==> src/rtl/mux_rr_arbiter.sv <==
// Round-robin arbiter owning the select of a shared 16:1 mux.
// Registered one-hot grant, hold limit while others wait.
module mux_rr_arbiter #(
    parameter int HOLD_MAX = 8,
    parameter int CW       = 4
) (
    input  logic        clock,
    input  logic        reset,
    input  logic [15:0] req,
    output logic [15:0] grant,
    output logic [3:0]  select,
    output logic        busy,
    output logic        preempt
);

    typedef enum logic {IDLE, GRANT} state_t;

    localparam bit LIMITED = (HOLD_MAX != 0);
    localparam logic [CW-1:0] HOLD_LAST =
        (HOLD_MAX == 0) ? '0 : CW'(HOLD_MAX - 1);

    state_t          state;
    logic [3:0]      ptr;
    logic [CW-1:0]   hold_cnt;

    logic [31:0]     dbl;
    logic [15:0]     rot;
    logic [3:0]      off;
    logic [3:0]      pick;
    logic            found;
    logic            others;
    logic            owner_req;
    logic            hold_done;

    // Rotate requests so ptr sits at bit 0, then take the lowest set bit.
    always_comb begin
        dbl   = {req, req};
        rot   = 16'(dbl >> ptr);
        off   = '0;
        for (int k = 15; k >= 0; k--) begin
            if (rot[k]) off = 4'(k);
        end
        found = |req;
        pick  = ptr + off;
    end

    // Owner status used by the release and preemption decisions.
    always_comb begin
        others    = |(req & ~grant);
        owner_req = req[select];
        hold_done = LIMITED && (hold_cnt == HOLD_LAST);
    end

    // Arbitration state machine with registered outputs.
    always_ff @(posedge clock or posedge reset) begin
        if (reset) begin
            state    <= IDLE;
            grant    <= '0;
            select   <= '0;
            busy     <= 1'b0;
            preempt  <= 1'b0;
            ptr      <= '0;
            hold_cnt <= '0;
        end else begin
            preempt <= 1'b0;
            unique case (state)
                IDLE: begin
                    if (found) begin
                        state    <= GRANT;
                        grant    <= 16'h1 << pick;
                        select   <= pick;
                        busy     <= 1'b1;
                        hold_cnt <= '0;
                    end
                end
                GRANT: begin
                    if (!owner_req) begin
                        state <= IDLE;
                        grant <= '0;
                        busy  <= 1'b0;
                        ptr   <= select + 4'd1;
                    end else if (hold_done && others) begin
                        state   <= IDLE;
                        grant   <= '0;
                        busy    <= 1'b0;
                        ptr     <= select + 4'd1;
                        preempt <= 1'b1;
                    end else if (LIMITED && hold_cnt != HOLD_LAST) begin
                        hold_cnt <= hold_cnt + 1'b1;
                    end
                end
                default: state <= IDLE;
            endcase
        end
    end

endmodule

==> config.mk <==
export PLATFORM = asap7
export DESIGN_NAME = mux_rr_arbiter
export DESIGN_NICKNAME = d
export VERILOG_FILES = /design/src/rtl/mux_rr_arbiter.sv
export SDC_FILE = /design/constraint.sdc
export NUM_CORES = 1
export LEC_CHECK = 0
export BUFFER_PORTS_ARGS = -buffer_cell BUFx2_ASAP7_75t_R
export CAP_MARGIN = 40
export CORE_AREA = 1 1 12.3 13.7
export CORNER = BC
export DETAILED_ROUTE_END_ITERATION = 10
export DIE_AREA = 0 0 13.3 14.7
export GPL_ROUTABILITY_DRIVEN = 1
export PLACE_DENSITY = 0.59
export SETUP_SLACK_MARGIN = 2.0
export SLEW_MARGIN = 20
export SYNTH_ARGS = -nofsm -noshare
export SYNTH_HDL_FRONTEND = slang
export SYNTH_SLANG_ARGS = --single-unit
==> constraint.sdc <==
# times in ps, capacitances in fF
create_clock -name clock -period 320 [get_ports clock]
set_input_delay 32 -clock clock [delete_from_list [all_inputs] [get_ports clock]]
set_output_delay 32 -clock clock [all_outputs]
set_load 1 [all_outputs]
==> results of run 1 <==
## registers in the layout, indices dropped and copies added, names as in the netlist
signal and flops:
grant 16, hold_cnt 4, ptr 4, select 4, busy 1, preempt 1
state 1
## critical path: stages (launching register included)
cell	delay, ps
DFFASRHQNx1	46
BUFx6f	19
BUFx12f	15
NAND2x2	5
OA211x2	31
OR3x1	29
AND3x4	27
OA221x2	23
AO211x2	18
AO211x2	21
NAND2x2	12
FAx1	16
XNOR2x2	29
XOR2x2	33
AO32x1	20
## per-stage QoR
stage / setup TNS, ps / total power, mW
finish: -773 / 2.32
global route: -910 / 2.40
CTS: -631 / 2.27
detailed placement: -712 / 2.01
global placement: -659 / 2.00
floorplan: -194 / 1.63
## synth_stat cells
library cell | instances | area share, %
AND2x2 | 7 | 1.3
AND3x1 | 8 | 1.5
AND3x2 | 1 | 0.21
AND4x1 | 4 | 0.85
AND5x1 | 1 | 0.24
AO211x2 | 7 | 3.4
AO21x1 | 17 | 3.1
AO221x1 | 3 | 0.91
AO221x2 | 1 | 0.33
AO222x2 | 1 | 0.36
AO22x1 | 10 | 2.7
AO22x2 | 1 | 0.30
AO32x1 | 16 | 3.9
AOI211x1 | 11 | 4.0
AOI21x1 | 12 | 2.9
AOI22x1 | 1 | 0.30
BUFx2 | 15 | 2.3
BUFx3 | 5 | 0.91
BUFx6f | 3 | 0.91
DFFASRHQNx1 | 31 | 24
FAx1 | 1 | 0.42
INVx1 | 48 | 4.4
INVx2 | 2 | 0.24
NAND2x1 | 26 | 4.7
NAND3x1 | 2 | 0.67
NOR2x1 | 15 | 2.7
NOR3x1 | 12 | 4.0
OA211x2 | 39 | 9.4
OA21x2 | 18 | 3.8
OA221x2 | 2 | 0.97
OA222x2 | 1 | 0.36
OA22x2 | 1 | 0.30
OAI21x1 | 5 | 1.2
OAI22x1 | 2 | 0.61
OR2x2 | 7 | 1.3
OR3x1 | 19 | 3.5
OR4x1 | 13 | 2.8
OR5x1 | 2 | 0.48
TIEHIx1 | 1 | 0.091
XNOR2x1 | 1 | 0.36
XNOR2x2 | 7 | 2.3
XOR2x2 | 2 | 0.67
## final cells by class
class | count | share of cell area [%]
multi-input cells | 277 | 52.0
flip-flops and latches | 31 | 18.6
repair buffers | 123 | 17.9
well taps | 92 | 4.24
inverters | 50 | 3.55
tie cells | 31 | 2.14
clock buffers | 7 | 1.45
clock inverters | 1 | 0.115
repair inverters | 1 | 0.0921
## power by group
part	internal, mW	total, mW	switching, mW
clock network	0.0738	0.128	0.0544
logic	0.962	1.95	0.988
registers	0.194	0.237	0.0429
total	1.23	2.32	1.09
## worst paths after layout
path                       depth (start not counted)     endpoint
setup / recovery                                  14     grant[7]
hold / removal                                     2    grant[15]
setup reg to reg                                  14     grant[7]
hold reg to reg                                    1  hold_cnt[3]
max in group asynchronous                          3    select[2]
min in group clock                                 1  hold_cnt[3]
## layer usage
| metal | wire length (um) | GRT usage, % |
|---|---|---|
| M7 | 0 | 0 |
| M6 | 0 | 0 |
| M5 | 34 | 1.85 |
| M4 | 118 | 1.56 |
| M3 | 750 | 19.4 |
| M2 | 449 | 17.6 |
## what timing repair did
action | 4_1_cts | 5_1_grt
setup buffers | 5 | 5
endpoints found under the setup margin | 20 | 20
cloned | 7 | 1
resized for setup | 18 | 10
pin swaps | 8 | 29
## cells by family after synthesis
kind of cell / Yosys count / synth area share, %
AOI/OAI and AO/OA: 148 / 38.9
and+or+nand+nor: 117 / 24.1
buffers and inverters: 73 / 8.69
DFF: 31 / 24.4
xor gates and xnor gates: 10 / 3.36
adders and majority gates: 1 / 0.424
other: 1 / 0.0909
==> flow_summary.ini, run 1 <==
[sta]
max_freq_mhz = 2750
drv_slew = 0
rsz0062_at_grt = yes
holdWs_ps = 11.3
worstMarginPinSlew_ps = 104
slew_headroom_pct = 67.5
setup_ws_ps = -43.7
hold_viol = 0
clock_skew_ps = 2.36
fin_crit_sh_pct = 114
setup_viol = 20
fin_crit_ps = 364

[yosys]
synth.avg_cell_area_sq_um = 0.126
seq_area_frac_synth_pct = 24.4
synth_cells = 381
synth_warnings = 1
ys_types = 42
synth_seq_cells = 31
synth_area_sq_um = 48.1

[run_status]
violations = setup timing
status = complete, but fails checks

[critical_path]
crit_required_ps = 348
critPathCaptureType = flip-flop
r2r_slack_ps = -44
arrival_ps = 392
criticalPathCategory = reg2reg
cp-start-kind = flip-flop
r2r_start = ptr[1]
crit_start = ptr[1]
cp_max_fo = 5

[clock_tree]
clock-sinks = 31
cts_made_buffers = 5
cts_hold_buf = 0
cts_tree = done
h-tree-depth = 2
cts.clk_slew.worst_paths_ps = 16
cts_buffer_depth = 2
insertion_delay_ps = 42
root_buffer = BUFx4

[global_routing]
grt_first_pass_wirelength_mm = 2.10
grt_pass1_vias = 4072
grt_max_degree = 23
grt_overflow_total = 0
grtUsageTotal_pct = 8.43

[detailed_routing]
via_per_inst = 7.31
dr.first_iter.drc_count = 98
route.antenna.remaining_nets = 0
vias = 4479
post-route-drc-count = 0
drt_first_pass_iters = 4
routed_wl_mm = 1.35
wl_per_cell_um = 2.21

[cells_and_area]
fin_area_sq_um = 63.3
final_layout_size_suffix_gt1_share_pct = 46.3
final_common_cell = BUFx3
register_area_sq_um = 11.8
final_cells = 613
diodes = 0
multi_input_area_sq_um = 32.9
n_fill_cell = 723
fin_nets = 539
final_cell_mix = BUFx3 (69), INVx1 (46), OA211x2 (39), BUFx2 (39)
syn2layout_area_growth_pct = 31.5
final_util_pct = 45.4

[power_and_ir_drop]
peakVddDrop_mv = 11.3
leakagePower_nw = 35.1
power_density_nw_per_um2 = 36600

[die]
io_pins = 40
rows = 46
dieArea_sq_um = 196
core_sq_um = 140
die_y_um = 14.7
initial_core_util_pct = 34.5
die_width_um = 13.3

[run]
max_cap_viol_count = 0

[place]
numPortBuffers = 39
dp_hpwl_mm = 1.05
preCtsSetupSlack_ps = -42.8
dp_cells = 588
placed_area_sq_um = 59.6
gp_congestion = 0.589

[min_path]
hp-class = in2async
(Power assumes the default switching activity.)
==> run 2: changes to the inputs <==
==> constraint.sdc (replaced) <==
# times in ps, capacitances in fF
create_clock -name clock -period 320 [get_ports clock]
set_input_delay 0 -clock clock [delete_from_list [all_inputs] [get_ports clock]]
set_output_delay 0 -clock clock [all_outputs]
set_load 1 [all_outputs]
==> flow_summary.ini, run 2 (same netlist as run 1, synthesis figures left out) <==
[cells_and_area]
top_register = grant
final_util_pct = 43.6
syn2layout_area_growth_pct = 26.4
final_cell_mix = INVx1 (47), BUFx3 (45), BUFx2 (44)
final_layout_size_suffix_gt1_share_pct = 42.6
final_cells = 590
largest_reg_flops = 16
diodes = 0
fin_nets = 516
final_common_cell = INVx1

[clock_tree]
cts_buffer_depth = 2
cts.clk_slew.worst_paths_ps = 15
insertion_delay_ps = 41
cts_made_buffers = 5
cts_tree = done
clock-sinks = 31
h-tree-depth = 2
root_buffer = BUFx4

[detailed_routing]
via_per_inst = 7.18
route.antenna.remaining_nets = 0
drt_first_pass_iters = 4
post-route-drc-count = 0
vias = 4234
routed_wl_mm = 1.27
wl_per_cell_um = 2.15
dr.first_iter.drc_count = 112

[place]
dp_hpwl_um = 992
dp_cells = 566
gp_congestion = 0.566
numPortBuffers = 39

[global_routing]
grt_overflow_total = 0
grtUsagem4_pct = 1.71
grt_pass1_vias = 3866
grt_busiest_layer = M3
grt_first_pass_wirelength_mm = 1.97
grt_max_degree = 23
grt_use_m2_pct = 15.8
grtUsageTotal_pct = 7.87
grtUsagem3_pct = 18.7

[critical_path]
path_cells = BUFx6f, BUFx12f, NAND2x1, OA211x2, OR3x1, BUFx3, AND4x1, OA222x2, AO221x1, AO22x2, AO222x2, AND3x4, XOR2x2, AO32x1
arrival_ps = 392
criticalPathCategory = reg2reg
critPathCaptureType = flip-flop
crit_required_ps = 346
slowest_stage = DFFASRHQNx1
r2r_slack_ps = -46
cp_max_fo = 8
cp-start-kind = flip-flop
slowest_delay_ps = 43

[power_and_ir_drop]
p_total_mw = 2.26
leakagePower_nw = 33.0
power_density_nw_per_um2 = 37200
peakVddDrop_mv = 10.4

[run]
max_cap_viol_count = 0

[sta]
worstMarginPinSlew_ps = 101
fin_tns_setup_ps = -795
clock_skew_ps = 2.60
rsz0062_at_grt = yes
setup_viol = 20
setup_ws_ps = -45.8
slew_headroom_pct = 68.4
max_freq_mhz = 2730
drv_slew = 0
hold_viol = 0
fin_crit_sh_pct = 114
fin_crit_ps = 366
holdWs_ps = 3.12

[die]
die_y_um = 14.7
rows = 46
io_pins = 40
dieArea_sq_um = 196
die_width_um = 13.3
initial_core_util_pct = 34.5
core_sq_um = 140

[run_status]
violations = setup timing
status = complete, but fails checks

[min_path]
hp-class = in2async
run 2: changes by cell type in the layout (fill, tap and decap cells not counted), sizes merged:
cell   delta
BUF      -22
INV       -2
XNOR2     +1
run 2: critical path: cells and delay by family, from the launching register on:
| family | cells | cell delay (ps) |
|---|---|---|
| flip-flops | 1 | 43 |
| buffers and inverters | 3 | 48 |
| AND/OR/NAND/NOR | 4 | 74 |
| AO/OA/AOI/OAI | 6 | 148 |
| XOR/XNOR | 1 | 32 |
run 2: per-stage QoR:
| stage | setup slack (ps) | area [sq um] |
|---|---|---|
| CTS | -40.8 | 60.2 |
| global placement | -32.3 | 57.5 |
| floorplan | -13.2 | 49.5 |
| global route | -50.8 | 60.9 |
| detailed placement | -36.7 | 57.7 |
| finish | -45.8 | 60.9 |
run 2: worst paths after layout:
path,from,endpoint,depth (start not counted)
setup / recovery,ptr[1],grant[2],14
min in group clock,req[14],state,5
setup reg to reg,ptr[1],grant[2],14
hold / removal,reset,grant[12],4
max in group asynchronous,reset,grant[10],5
hold reg to reg,hold_cnt[3],hold_cnt[3],1
run 2: power by group:
part           leakage (nW)  internal (mW)  total, mW  switching, mW
combinational          29.0          0.942       1.91          0.966
sequential             3.32          0.195      0.238         0.0436
clock                 0.696         0.0662      0.116         0.0494
run 2: timing repair:
item                       4_1_cts  5_1_grt
gates resized for setup         12        5
setup endpoints to repair       20       20
setup buffers                    4        5
pin swaps                        5       25
hold endpoints to repair        15        0
cloned                           5        0
hold buffers                     2        0
run 2: final cells by class:
cell class	count	area [sq um]
clock buffers	8	0.889
inverters	50	2.25
fillers	703	78.6
tie cells	31	1.36
repair buffers	100	9.04
multi-input cells	278	32.9
well taps	92	2.68
flip-flops and latches	31	11.8
run 2: per-layer routing:
layer  wire length, um  share of wire (%)
M4                 104                8.2
M3                 716                 57
M6                   0                  0
M7                   0                  0
M2                 430                 34
M5                  16                1.3
==> run 3: changes to the inputs <==
- ABC_AREA: default -> 1
- CORE_AREA: 1 1 12.3 13.7 -> 1 1 14.1 15.6
- DIE_AREA: 0 0 13.3 14.7 -> 0 0 15.1 16.6
==> flow_summary.ini, run 3 <==
[sta]
fin_tns_setup_ps = -688
fin_crit_ps = 363
slew_headroom_pct = 69.8
rsz0062_at_grt = yes
worstMarginPinSlew_ps = 96.7
hold_viol = 0
setup_ws_ps = -42.6
clock_skew_ps = 2.21
drv_slew = 0
fin_crit_sh_pct = 113
max_freq_mhz = 2760
setup_viol = 20

[yosys]
synth_common_cells = OAI21x1 (81), INVx1 (79), AOI21x1 (71)
synth.avg_cell_area_sq_um = 0.116
synth_area_leaders = DFFASRHQNx1 (18%), OAI21x1 (15%), AOI21x1 (13%)
yosysTopAreaCell = DFFASRHQNx1
synth_warnings = 1
yosysMostFrequentCell = OAI21x1
synth-adder-area-share_pct = 0.317
synth_cells = 554
synthSimpleGateAreaFrac_pct = 29.6
ys_types = 40
synth-xor-area-share_pct = 0.746
synth_top_area_share_pct = 18.2
ys.flop_type = DFFASRHQNx1
synth_area_sq_um = 64.5
synth_comb_area_leader = compound AO/OA/AOI/OAI gates
seq_area_frac_synth_pct = 18.2
synth_compound_area_share_pct = 38.9
synth_seq_cells = 31
synthArstFlopShare_pct = 100

[detailed_routing]
vias = 5342
drt_first_pass_iters = 4
dr.first_iter.drc_count = 47
route.antenna.remaining_nets = 0
wl_m2_um = 577
dr_wl_m3_um = 975
wl_per_cell_um = 2.05
routed_wl_mm = 1.71
post-route-drc-count = 0
via_per_inst = 6.44
m4_wirelength_um = 113

[cells_and_area]
n_fill_cell = 965
fin_nets = 742
final_util_pct = 44.2
final_cell_mix = BUFx3 (100), OAI21x1 (81), AOI21x1 (71)
syn2layout_area_growth_pct = 28.1
diodes = 0
top_register = grant
largest_reg_flops = 16
final_layout_size_suffix_gt1_share_pct = 40.1
final_common_cell = BUFx3

[critical_path]
r2r_start = ptr[0]
slowest_stage = DFFASRHQNx1
arrival_ps = 390
path_cells = BUFx6f, BUFx12f, NAND2x2, INVx2, OAI21x1, AOI21x1, OAI21x1, NAND2x1, AOI21x1, OAI21x1, AOI21x1, OAI21x1, AOI21x1, OAI21x1, NAND3x1, INVx2, FAx1, XOR2x2, INVx4, NOR2x2, NAND3x1, OAI21x1
slowest_delay_ps = 43
cp-start-kind = flip-flop
crit_start = ptr[0]
criticalPathCategory = reg2reg
critical-path-top-delay-family = compound AO/OA/AOI/OAI gates
path_buf_inv = 5
critPathCaptureType = flip-flop
cp_common_cell = OAI21x1
crit_required_ps = 348
cp_max_fo = 7

[die]
die_y_um = 16.6
initial_core_util_pct = 34.5
rows = 53
die_width_um = 15.1
dieArea_sq_um = 251
core_sq_um = 187
io_pins = 40

[clock_tree]
cts_made_buffers = 5
cts_buffer_depth = 2
h-tree-depth = 2
cts_tree = done
clock-sinks = 31
root_buffer = BUFx4
insertion_delay_ps = 41
cts.clk_slew.worst_paths_ps = 15

[run]
max_cap_viol_count = 0

[min_path]
hp-class = in2async

[place]
gp_congestion = 0.580
preCtsSetupSlack_ps = -41.7
numPortBuffers = 39
dp_hpwl_mm = 1.47

[global_routing]
grt_first_pass_wirelength_mm = 2.69
grt_overflow_total = 0
grt_pass1_vias = 5130
grtUsageTotal_pct = 8.46
grt_max_degree = 27

[run_status]
status = complete, but fails checks
violations = setup timing
-- run 3: worst register-to-register path: cells and delay by family (launching register included) --
family	cells	stage delay (ps)
flip-flops	1	43
XOR/XNOR	1	37
AO/OA/AOI/OAI	10	108
AND/OR/NAND/NOR	5	68
buffers and inverters	5	74
adder cells (fa/ha/maj)	1	19
-- run 3: cell families (layout without fill, tap and decap cells) --
logic type | Yosys count | count (layout)
AO/OA/AOI/OAI | 224 | 224
AND/OR/NAND/NOR | 173 | 173
buffers and inverters | 121 | 261
flip-flops | 31 | 31
XOR/XNOR | 3 | 3
adder cells (fa/ha/maj) | 1 | 1
other | 1 | 31
-- run 3: layout make-up --
| class | count | area, sq um | area share [%] |
|---|---|---|---|
| Tie cell | 31 | 1.36 | 1.64 |
| Timing Repair Buffer | 160 | 15.0 | 18.2 |
| Tap cell | 106 | 3.09 | 3.74 |
| Sequential cell | 31 | 11.8 | 14.2 |
| Inverter | 93 | 4.68 | 5.67 |
| Clock buffer | 8 | 1.21 | 1.47 |
| Multi-Input combinational cell | 401 | 45.5 | 55.1 |
-- run 3: repair_timing --
item                       CTS  global route
hold buffers                 2             0
pin swaps                   17            17
setup buffers                1            11
gates cloned                 2             1
hold endpoints to repair    14             0
setup endpoints to repair   20            20
resized for setup           25            12
-- run 3: path summary, 6_finish.rpt --
path / endpoint / slack [ps] / depth (start not counted)
setup / recovery: grant[7] / -43 / 22
hold / removal: hold_cnt[3] / 3 / 4
setup reg to reg: grant[7] / -43 / 22
hold reg to reg: hold_cnt[0] / 40 / 1
max in group asynchronous: grant[9] / 254 / 5
min in group clock: preempt / 5 / 4
-- run 3: metrics by stage --
stage,area (sq um),hold slack (ps),instances
floorplan,65.8,22.5,584
global placement,78.1,38.9,804
detailed placement,78.4,25.0,805
CTS,81.0,3.14,818
global route,82.6,4.60,830
finish,82.6,2.96,830
-- run 3: per-layer routing --
metal	vias to the layer above	GRT usage, %	share of wire [%]
M6	0	0	0.059
M3	257	20.2	57
M5	2	1.80	2.2
M1	2120	-	-
M4	33	1.29	6.6
M2	2930	16.9	34
M7	-	0	0
Power of run 3 is not shown: default switching activity piles up to over one toggle a cycle in this logic, so the estimate is an artifact.
